<file path="config.mk">
export PLATFORM = asap7
export DESIGN_NAME = series_ctrl_unit
export DESIGN_NICKNAME = d
export VERILOG_FILES = /design/src/rtl/series_ctrl_unit.sv
export SDC_FILE = /design/constraint.sdc
export NUM_CORES = 1
export LEC_CHECK = 0
export ABC_AREA = 1
export BUFFER_PORTS_ARGS = -buffer_cell BUFx4_ASAP7_75t_R
export CAP_MARGIN = 10
export CORE_AREA = 1 1 6.3 6.5
export CORNER = BC
export DETAILED_ROUTE_END_ITERATION = 10
export DIE_AREA = 0 0 7.3 7.5
export HOLD_SLACK_MARGIN = 2.0
export PLACE_DENSITY_LB_ADDON = 0.15
export RECOVER_POWER = 50
export SYNTH_ARGS = -nofsm -noshare
export SYNTH_HDL_FRONTEND = slang
export SYNTH_SLANG_ARGS = --single-unit
</file>
<file path="constraint.sdc">
# times in ps, capacitances in fF
create_clock -name clk -period 150 [get_ports clk]
set_input_delay 30 -clock clk [delete_from_list [all_inputs] [get_ports clk]]
set_output_delay 30 -clock clk [all_outputs]
set_load 1 [all_outputs]
</file>
<file path="src/rtl/series_ctrl_unit.sv">
// Sequencer for the Taylor-series exponential datapath: INIT, then N_TERMS x (MUL, ADD), then OUT handshake.
// Optional macro SERIES_EARLY_EXIT_EN lets a zero term end the series early.
module series_ctrl_unit #(
  parameter int N_TERMS    = 8,
  parameter int CNT_W      = 3,
  parameter int MUL_CYCLES = 1
) (
  input  logic             clk,
  input  logic             rst,
  input  logic             start,
  input  logic             out_ready,
  input  logic             term_zero,
  output logic             ldX,
  output logic             ldTmp,
  output logic             selTmp,
  output logic             clrRes,
  output logic             ldRes,
  output logic [CNT_W-1:0] term_idx,
  output logic             busy,
  output logic             out_valid
);

  typedef enum logic [2:0] {
    S_IDLE,
    S_INIT,
    S_MUL,
    S_ADD,
    S_OUT
  } state_t;

  localparam logic [3:0]       WAIT_LAST = 4'(MUL_CYCLES - 1);
  localparam logic [CNT_W-1:0] IDX_LAST  = CNT_W'(N_TERMS - 1);

  state_t           state, state_nxt;
  logic [CNT_W-1:0] idx, idx_nxt;
  logic [3:0]       wait_cnt, wait_nxt;
  logic             exit_now;

`ifdef SERIES_EARLY_EXIT_EN
  assign exit_now = term_zero;
`else
  logic unused_term_zero;
  assign unused_term_zero = term_zero;
  assign exit_now = 1'b0;
`endif

  always_ff @(posedge clk) begin
    if (rst) begin
      state    <= S_IDLE;
      idx      <= '0;
      wait_cnt <= '0;
    end else begin
      state    <= state_nxt;
      idx      <= idx_nxt;
      wait_cnt <= wait_nxt;
    end
  end

  // Strobes depend only on state and wait_cnt, both registered, so the outputs stay Moore.
  always_comb begin
    state_nxt = state;
    idx_nxt   = idx;
    wait_nxt  = wait_cnt;
    ldX       = 1'b0;
    ldTmp     = 1'b0;
    selTmp    = 1'b0;
    clrRes    = 1'b0;
    ldRes     = 1'b0;
    out_valid = 1'b0;
    busy      = (state != S_IDLE);
    case (state)
      S_IDLE: begin
        if (start) state_nxt = S_INIT;
      end
      S_INIT: begin
        ldX       = 1'b1;
        clrRes    = 1'b1;
        ldTmp     = 1'b1;
        idx_nxt   = '0;
        wait_nxt  = '0;
        state_nxt = S_MUL;
      end
      S_MUL: begin
        if (wait_cnt == WAIT_LAST) begin
          ldTmp     = 1'b1;
          selTmp    = 1'b1;
          wait_nxt  = '0;
          state_nxt = S_ADD;
        end else begin
          wait_nxt = wait_cnt + 4'd1;
        end
      end
      S_ADD: begin
        ldRes = 1'b1;
        if (idx == IDX_LAST || exit_now) begin
          state_nxt = S_OUT;
        end else begin
          idx_nxt   = idx + CNT_W'(1);
          state_nxt = S_MUL;
        end
      end
      S_OUT: begin
        out_valid = 1'b1;
        if (out_ready) state_nxt = S_IDLE;
      end
      default: state_nxt = S_IDLE;
    endcase
  end

  assign term_idx = idx;

endmodule

</file>
After elaboration in Yosys (flattened, before gate mapping) --
Index checks and enable logic that the tools add are counted.
Word-level totals: output and inout bits 10, memory bits (writable) 0, bits of input ports 5, bits in read-only memories 0, latch bits 0, memories 0, flip-flop bits (word level) 10, word-level logic and storage cells 36
Cells by class: shifts and indexed selects 0, multipliers 0, magnitude comparators 0, add/sub/neg operators 2, equal/unequal tests 9, reductions and logical operators 7, div/mod/pow operators 0, bitwise operators 0, mux-type cells 15
Operators by type and width (number):
- 2-to-1 mux 3 bit | 5
- one-hot mux 3 bit (5 select lines) | 1
- inequality test 2 bit (second input constant) | 4
- one-hot mux 4 bit (2 select lines) | 1
- == test 3 x 2 -> 1 bit (second input constant) | 2
- == test 3 bit (second input constant) | 2
- one-hot mux 3 bit (2 select lines) | 1
- 2-to-1 mux 1 bit | 5
- adder 4 x 1 -> 4 bit (second input constant) | 1
- logical NOT 4 bit | 1
- 2-to-1 mux 4 bit | 1
- nonzero test 2 bit | 2
- adder 3 x 1 -> 3 bit (second input constant) | 1
- == test 3 x 1 -> 1 bit (second input constant) | 1
- logical NOT 3 bit | 1
- AND reduction 3 bit | 1
- nonzero test 3 bit | 1
- one-hot mux 1 bit (2 select lines) | 1
- AND reduction 2 bit | 1

Depth between registers and ports, before layout --
Gate-level depths: netlist (run 1).
depth after elaboration 3, depth in mapped cells 6, gate-level depth less buffers 6

Worst setup path after synthesis (run 1) --
No wires, ideal clock.
path type flip-flop to output port, start reg state[0], end out ldTmp, arrival time 126.4 ps, stages on the path, launching flop included 5, data required time 120.0 ps, path slack -6.4 ps, buffers on the path 0, cell sequence DFFHQNx1 NAND2x2 NOR2x2 AND3x4 AO21x1
On the way: word-level cells in the longest chain between the ends 2
RTL lines:
- start: declaration | RTL line 34 | state_t state, state_nxt;
- start signal: assignment | RTL line 53 | state <= state_nxt;
- == test 3 x 2 -> 1 bit / == test 3 x 1 -> 1 bit (equally long branches) | RTL line 71 | case (state)
- one-hot mux 1 bit (2 select lines) * | RTL line 71
- end: declaration | RTL line 14 | output logic ldTmp,
Every way passes the cells marked *; elsewhere a longest branch is shown, timed or not.

Worst setup path in the final report (run 1) --
Same ends and word-level chain as after synthesis.

==> results of run 1 <==
worst register-to-register path, stage by stage, from the launching register on:
cell	delay, ps
DFFHQNx2	46
BUFx3	19
INVx3	7
NAND2x2	13
NOR2x2	14
BUFx3	19
AOI211x1	13
AND2x4	16
worst paths after layout:
check,from,endpoint,depth (start not counted)
worst max-delay path,state[0],ldTmp,5
worst min register to register,term_idx[2],term_idx[1],2
worst max register to register,state[0],term_idx[1],7
worst min-delay path,rst,state[1],2
kinds of logic after synthesis:
group	after synthesis
and+or+nand+nor	32
DFF	10
AOI/OAI and AO/OA	14
buffers and inverters	16
cell usage after synthesis (all sizes together):
| master | count |
|---|---|
| INV | 13 |
| NOR2 | 11 |
| DFFHQN | 10 |
| NAND2 | 9 |
| AND2 | 5 |
| AO21 | 4 |
| AOI21 | 4 |
| BUF | 3 |
| NAND3 | 3 |
| OA21 | 3 |
| AND3 | 2 |
| AOI211 | 1 |
| AOI221 | 1 |
| NOR3 | 1 |
| OAI21 | 1 |
| OR4 | 1 |
timing repair:
item,in CTS,in global routing
resized for setup,8,1
setup endpoints to repair,7,12
cloned,0,0
setup buffers,4,1
pin swaps,3,0
endpoints found under the hold margin,0,0
state kept, by name, summed over array words and instances (netlist names):
| signal | count |
|---|---|
| state | 3 |
| wait_cnt | 4 |
| term_idx | 3 |
layout make-up:
| type | instances | area, um2 | area share [%] |
|---|---|---|---|
| Clock buffer | 3 | 0.219 | 1.68 |
| Inverter | 13 | 0.642 | 4.92 |
| Tap cell | 40 | 1.17 | 8.94 |
| Timing Repair Buffer | 27 | 2.65 | 20.3 |
| Multi-Input combinational cell | 46 | 5.42 | 41.6 |
| Sequential cell | 10 | 2.95 | 22.6 |
metal layers:
layer | track usage [%] | vias up | share of wire (%)
M6 | 0 | 0 | 0
M7 | 0 | - | 0
M5 | 2.05 | 0 | 3.9
M2 | 8.36 | 357 | 43
M3 | 7.29 | 19 | 47
M1 | - | 279 | -
M4 | 1.90 | 11 | 5.2
power breakdown:
group	total, mW	internal (mW)	leakage [nW]	switching [mW]
registers	0.110	0.106	1.73	0.00356
clock network	0.0611	0.0270	0.130	0.0342
logic	0.0933	0.0481	6.98	0.0453
total	0.264	0.181	8.84	0.0830
cells in the final DEF (no fill, tap or decap):
master / netlist / layout
NOR3x1: 1 / 1
AND2x4: 1 / 1
AOI21x1: 4 / 4
OAI21x1: 1 / 1
NAND2x2: 4 / 5
AO21x1: 4 / 4
INVx4: 0 / 1
BUFx4f: 0 / 3
INVx3: 1 / 1
AND2x2: 4 / 4
AND3x4: 1 / 1
NAND2x1: 5 / 4
AOI221x1: 1 / 1
NOR2x2: 3 / 4
DFFHQNx1: 10 / 8
BUFx4: 0 / 10
NOR2x1: 8 / 7
BUFx2: 2 / 3
AND3x1: 1 / 1
DFFHQNx2: 0 / 2
BUFx6f: 1 / 1
OR4x1: 1 / 1
BUFx3: 0 / 13
AOI211x1: 1 / 1
NAND3x1: 3 / 3
INVx1: 12 / 11
OA21x2: 3 / 3
through the flow:
| step | std cells | utilization (%) | worst slack (ps) | TNS, ps |
|---|---|---|---|---|
| 2_1_floorplan | 72 | - | -1.81 | -1.81 |
| 3_5_place_dp | 132 | 43.4 | -0.958 | -3.25 |
| 4_1_cts | 139 | 46.1 | -30.1 | -201 |
| 3_3_place_gp | 132 | 43.4 | -0.917 | -2.45 |
| 6_report | 139 | 46.1 | -29.1 | -183 |
| 5_1_grt | 139 | 46.1 | -34.2 | -236 |
==> out/metrics.cfg, run 1 <==
[routing]
dr.pass1.iters=1
ant_nets=0
wl_m2_um=67
drtIter0Drc=0
wl_m4_um=8
viasPerCell=4.79
dr_wl_m3_um=73
totalWireLength_um=155
wire_per_inst_um=1.12
vias=666
drc=0

[sta]
worst_hold_slack_ps=18.3
drv_slew=0
rsz0062_at_grt=yes
min_period_ps=179
skew_ps=1.21
setup_viol=12
fmax_mhz=5580
worst_slack_ps=-29.1
tightest_slew_ps=29.4
relSlewSlack_pct=90.8
fin_crit_sh_pct=119
hold_viol_final=0

[setup_path]
max_stage_delay_ps=46
critPathLaunchType=flop
endpoint_kind=primary output
required_ps=120
slowest_stage=DFFHQNx2
path_cells=NAND2x2, NOR2x2, AND3x4, AO21x1, BUFx4f
cp_num_buf_inv=1
critPathMaxFanout=2
crit_family=flip-flops
critical_path_class=reg2out
crit_arrival_ps=149
regToRegSetupSlack_ps=-3

[power]
power.density_nw_per_um2=20200
p_leak_nw=8.84
ir_drop_v=0.00623
total_power_mw=0.264

[synthesis]
ys_ff_latch=10
yosysWarnings=1
syn_avg_cell_area_um2=0.127
yosysTopAreaCellShare_pct=32.0
seq_area_frac_synth_pct=32.0
synthAdderAreaFrac_pct=0
synth_area_leader_cell=DFFHQNx1
synth_cell_types=22
synth_compound_area_share_pct=17.8
syn_area_um2=9.11
synthCells=72
ys_top_cells_by_area=DFFHQNx1, NOR2x1, NAND2x2
synth-simple-area-share_pct=40.5
synth_comb_area_leader=simple AND/OR/NAND/NOR gates
synth_nets=77
synth_xor_area_share_pct=0

[finish]
fin_area_um2=13.0
drive_above_1_share_pct=52.5
num_antenna_cells=0
fillers=182
syn2layout_area_growth_pct=43.2
fin_nets=106

[floorplanning]
core_area_um2=28.3
io-pin-count=15
die_y_um=7.50
rows=20
start_util_pct=32.2
die_x_um=7.30
die-area_um2=54.8

[place]
dpl_cell_area_um2=12.3
port_buffers=13
gp_congestion=0.490
dpl.hpwl_um=125

[clock_tree]
hold_buffers=0
htree_levels=1
path_clk_slew_ps=14
cts_sinks=10
clock_latency_ps=29
ctsLongestPathBuffers=2
cts_tree=done
root_buffer=BUFx2
cts_made_buffers=3

[min_path]
hold_class=in2reg

[global_route]
grt_pass1_wl_um=268
overflow=0
grt_max_degree=10
grt_pass1_vias=663
grt_usage_pct=3.97

[job]
maxCapViolCount=0

[run_status]
status=complete, but fails checks
violations=setup timing

Power figures use the tool's default switching activity.
==> inputs of run 2 (changes only) <==
--- a/config.mk
+++ b/config.mk
@@ -5,13 +5,12 @@
 export SDC_FILE = /design/constraint.sdc
 export NUM_CORES = 1
 export LEC_CHECK = 0
-export ABC_AREA = 1
 export BUFFER_PORTS_ARGS = -buffer_cell BUFx4_ASAP7_75t_R
 export CAP_MARGIN = 10
-export CORE_AREA = 1 1 6.3 6.5
+export CORE_AREA = 1 1 6 6.2
 export CORNER = BC
 export DETAILED_ROUTE_END_ITERATION = 10
-export DIE_AREA = 0 0 7.3 7.5
+export DIE_AREA = 0 0 7 7.2
 export HOLD_SLACK_MARGIN = 2.0
 export PLACE_DENSITY_LB_ADDON = 0.15
 export RECOVER_POWER = 50
==> run 2 against run 1 <==
- the flow still finishes with violations (setup timing)
- sequential share of layout area decreased by 0.41 points
- clock skew increased by 0.67 ps
- core utilization increased by 9.2 points
- die area decreased by 7.9%
- worst hold slack got worse by 7.4 ps
- largest cell class unchanged
- first-iteration DRC count increased by 2
- wire length increased by 8.4%
- critical endpoint is now out_valid
- non-clock buffer count increased by 8
- cell area increased by 2.3%
==> out/metrics.cfg, run 2 <==
[run_status]
status=complete, but fails checks
violations=setup timing

[synthesis]
synthFlopType=DFFHQNx1
yosysWarnings=1
ys_top_cells_by_area=DFFHQNx1, OA211x2, OR3x1
async_reset_ff_share_pct=0
ys_ff_latch=10
synth_comb_area_leader=simple AND/OR/NAND/NOR gates
synth_area_leader_cell=DFFHQNx1
syn_area_um2=8.14
synthAdderAreaFrac_pct=0
synth_xor_area_share_pct=1.97
synthCells=66
synth_nets=71
yosysTopAreaCellShare_pct=35.8
seq_area_frac_synth_pct=35.8
syn_avg_cell_area_um2=0.123
synth-simple-area-share_pct=30.3
synth_compound_area_share_pct=21.0
ys_top_cells_by_count=DFFHQNx1, INVx1, OR3x1
synth_cell_types=22

[setup_path]
critPathLaunchType=flop
crit_arrival_ps=143
slowest_stage=DFFHQNx2
critical_path_class=reg2out
crit_family=flip-flops
cp_num_buf_inv=3
max_stage_delay_ps=53
required_ps=120
critPathMaxFanout=4
path_cells=BUFx6f, BUFx4f, NOR2x1, BUFx4
endpoint_kind=primary output

[sta]
worst_slack_ps=-22.6
drv_slew=0
worst_hold_slack_ps=10.9
hold_viol_final=0
fin_crit_sh_pct=115
min_period_ps=173
fmax_mhz=5790
tightest_slew_ps=34.3
skew_ps=1.87
rsz0062_at_grt=yes
relSlewSlack_pct=89.3
setup_viol=8

[min_path]
hold_class=in2reg

[routing]
ant_nets=0
vias=696
drc=0
viasPerCell=5.08
wire_per_inst_um=1.23
drtIter0Drc=2
dr.pass1.iters=2
totalWireLength_um=168

[clock_tree]
hold_buffers=0
cts_made_buffers=3
cts_tree=done
cts_sinks=10
root_buffer=BUFx2
ctsLongestPathBuffers=2
path_clk_slew_ps=16
clock_latency_ps=30
htree_levels=1

[global_route]
grt_pass1_wl_um=283
overflow=0
grt_max_degree=8
grt_pass1_vias=704
grt_usage_pct=4.50

[finish]
multi_input_area_um2=4.75
regArea_um2=2.96
final_cell_mix=BUFx3, BUFx6f, INVx1
final_common_cell=BUFx3
syn2layout_area_growth_pct=64.2
final_cells=137
fin_nets=107
fillers=137
num_antenna_cells=0
largest_reg_flops=4
regMostFlops=wait_cnt
drive_above_1_share_pct=57.4
post-route-util_pct=55.3

[power]
total_power_mw=0.272
power.density_nw_per_um2=20300
ir_drop_v=0.00607
p_leak_nw=9.69

[place]
gp_congestion=0.478
post-place-ws_ps=0.597
dpl.hpwl_um=127
post-place-cells=126
port_buffers=13

[floorplanning]
rows=18
die_y_um=7.20
die_x_um=7
core_area_um2=24.1
start_util_pct=33.7
die-area_um2=50.4
io-pin-count=15

[job]
maxCapViolCount=0

==> run 2: cell types whose count changed after synthesis, moves of 4 or more <==
cell     previous run  this run
OR3x1               0         7
NOR2x1              8         3
AND3x1              1         5
OA211x2             0         6
==> run 2: final cells by class <==
cell class,instances,area share (%)
inverter,10,3.49
multi-input combinational,42,35.6
sequential,10,22.2
clock buffer,4,2.18
tap,36,7.86
timing repair buffer,35,28.7
==> run 2: layer usage <==
layer / up-vias / wire (um) / GRT usage (%)
M7: - / 0 / 0
M6: 0 / 0 / 0
M5: 0 / 9 / 2.93
M4: 11 / 6 / 1.56
M3: 17 / 87 / 9.44
M2: 371 / 64 / 8.14
M1: 297 / - / -
==> run 2: worst paths after layout <==
check	from	to	slack (ps)	cells after the start
setup / recovery	state[2]	out_valid	-23	4
hold / removal	rst	wait_cnt[0]	11	2
setup reg to reg	state[2]	wait_cnt[2]	-4	5
hold reg to reg	term_idx[2]	term_idx[2]	45	1
==> run 2: where the power goes <==
group | internal, mW | switching [mW]
logic | 0.0557 | 0.0344
registers | 0.105 | 0.00432
clock network | 0.0353 | 0.0370
total | 0.196 | 0.0757
==> run 2: repair_timing <==
action | in CTS | in global routing
setup buffers | 7 | 1
setup endpoints to repair | 7 | 11
pin swaps | 8 | 6
resized for setup | 14 | 12
hold endpoints to repair | 0 | 0
==> run 2: cells by family (layout without fill, tap and decap cells) <==
logic type | after synthesis | after routing
AND/OR/NAND/NOR | 26 | 26
AO/OA/AOI/OAI | 15 | 15
XOR/XNOR | 1 | 1
buffers and inverters | 14 | 49
flip-flops | 10 | 10
==> run 2: through the flow <==
step / instance area (um2) / setup TNS, ps
CTS: 12.8 / -147
floorplan: 8.15 / 0
global route: 13.4 / -178
finish: 13.4 / -144
global placement: 11.4 / 0
detailed placement: 11.4 / 0
==> inputs of run 3 (changes only) <==
==> constraint.sdc (replaced) <==
# times in ps, capacitances in fF
create_clock -name clk -period 150 [get_ports clk]
set_input_delay 22.5 -clock clk [delete_from_list [all_inputs] [get_ports clk]]
set_output_delay 22.5 -clock clk [all_outputs]
set_load 1 [all_outputs]
==> run 3 against run 2 <==
- the flow still finishes with violations (setup timing)
- clock power rose by 11%
- final cell count increased by 3.6%
- clock-buffer cell count did not move
- critical path depth unchanged
- setup slack better by 5.3 ps
- global-route usage is 0.32 points higher
- clock skew decreased by 0.17 ps
- flip-flop and latch count is the same
- cell area is 2.8% higher
- total power is 4.7% higher
- largest power group unchanged
==> out/metrics.cfg, run 3 (same netlist as run 2, synthesis figures left out) <==
[run_status]
status=complete, but fails checks
violations=setup timing

[finish]
drive_above_1_share_pct=59.4
num_antenna_cells=0
multi_input_area_um2=4.69
final_cell_mix=BUFx3, INVx1, BUFx6f, DFFHQNx1, OR3x1
fillers=145
final_common_cell=BUFx3
fin_area_um2=13.7
largest_reg_flops=4
regMostFlops=wait_cnt
syn2layout_area_growth_pct=68.8
fin_nets=112
regArea_um2=2.95
final_cells=142
post-route-util_pct=56.9

[global_route]
grt_pass1_vias=725
overflow=0
grt_usage_pct=4.82
grt_pass1_wl_um=306
grt_max_degree=8

[floorplanning]
start_util_pct=33.7
rows=18
die_x_um=7
core_area_um2=24.1
io-pin-count=15
die-area_um2=50.4
die_y_um=7.20

[min_path]
hold_end=wait_cnt[3]
min-delay-start=rst
hold_class=in2reg
holdPathStages=2

[sta]
hold_viol_final=0
setup_viol=10
min_period_ps=167
drv_slew=0
worst_slack_ps=-17.3
rsz0062_at_grt=yes
finalSetupTns_ps=-107
relSlewSlack_pct=89.6
tightest_slew_ps=33.3
fmax_mhz=5980
fin_crit_sh_pct=112
worst_hold_slack_ps=4.04
skew_ps=1.70

[power]
power.density_nw_per_um2=20700
total_power_mw=0.285
p_leak_nw=10.4
ir_drop_v=0.00716

[setup_path]
critical_path_class=reg2out
r2r_end=state[2]
crit_arrival_ps=145
reg2reg_depth=6
critPathMaxFanout=4
endpoint_kind=primary output
required_ps=128
r2r-start=state[1]
regToRegSetupSlack_ps=-11
critPathLaunchType=flop

[routing]
viasPerCell=5.01
ant_nets=0
wl_m4_um=13
wire_per_inst_um=1.30
drtIter0Drc=9
dr.pass1.iters=2
drc=0
dr_wl_m3_um=90
wl_m2_um=75
vias=712
totalWireLength_um=184

[place]
dpl.hpwl_um=123
port_buffers=13
dpl_cell_area_um2=11.0
gp_congestion=0.513
post-place-cells=122
post-place-ws_ps=1.88

[clock_tree]
root_buffer=BUFx2
htree_levels=1
hold_buffers=0
cts_made_buffers=3
ctsLongestPathBuffers=2
cts_tree=done
path_clk_slew_ps=16
cts_sinks=10
clock_latency_ps=30

[job]
maxCapViolCount=0

==> run 3: cell type report <==
class	instances	area share (%)
Timing Repair Buffer	40	31.0
Tap cell	36	7.64
Clock buffer	4	2.44
Inverter	10	3.29
Sequential cell	10	21.4
Multi-Input combinational cell	42	34.2
==> run 3: routing by layer <==
metal	track usage (%)	share of wire (%)	vias to the layer above
M1	-	-	308
M2	10.3	41	366
M3	9.31	49	30
M4	1.89	7.1	8
M5	2.15	2.7	0
M6	0	0	0
M7	0	0	-
==> run 3: what timing repair did <==
item,in CTS,in global routing
hold endpoints to repair,0,0
pin swaps,8,7
endpoints found under the setup margin,7,15
setup buffers,11,5
gates cloned,0,0
resized for setup,22,6
==> run 3: how the worst max path moves through the flow <==
stage | start | slack [ps] | to | depth (start not counted)
floorplan | state[0] | 0.2 | wait_cnt[2] | 4
global placement | state[1] | 2 | ldTmp | 3
detailed placement | state[1] | 2 | ldTmp | 3
CTS | state[0] | -19 | ldTmp | 4
global route | state[0] | -24 | ldTmp | 4
finish | state[0] | -17 | ldTmp | 4
==> run 3: worst max-delay path, cell delays in order, from the launching register on <==
cell,delay [ps]
DFFHQNx1,48
INVx1,14
AND3x4,22
AO21x1,18
BUFx4f,13
==> run 3: power by group <==
part | switching (mW) | internal [mW] | total (mW) | leakage [nW]
Clock | 0.0377 | 0.0428 | 0.0806 | 0.217
Combinational | 0.0374 | 0.0587 | 0.0961 | 8.47
Sequential | 0.00337 | 0.105 | 0.108 | 1.73
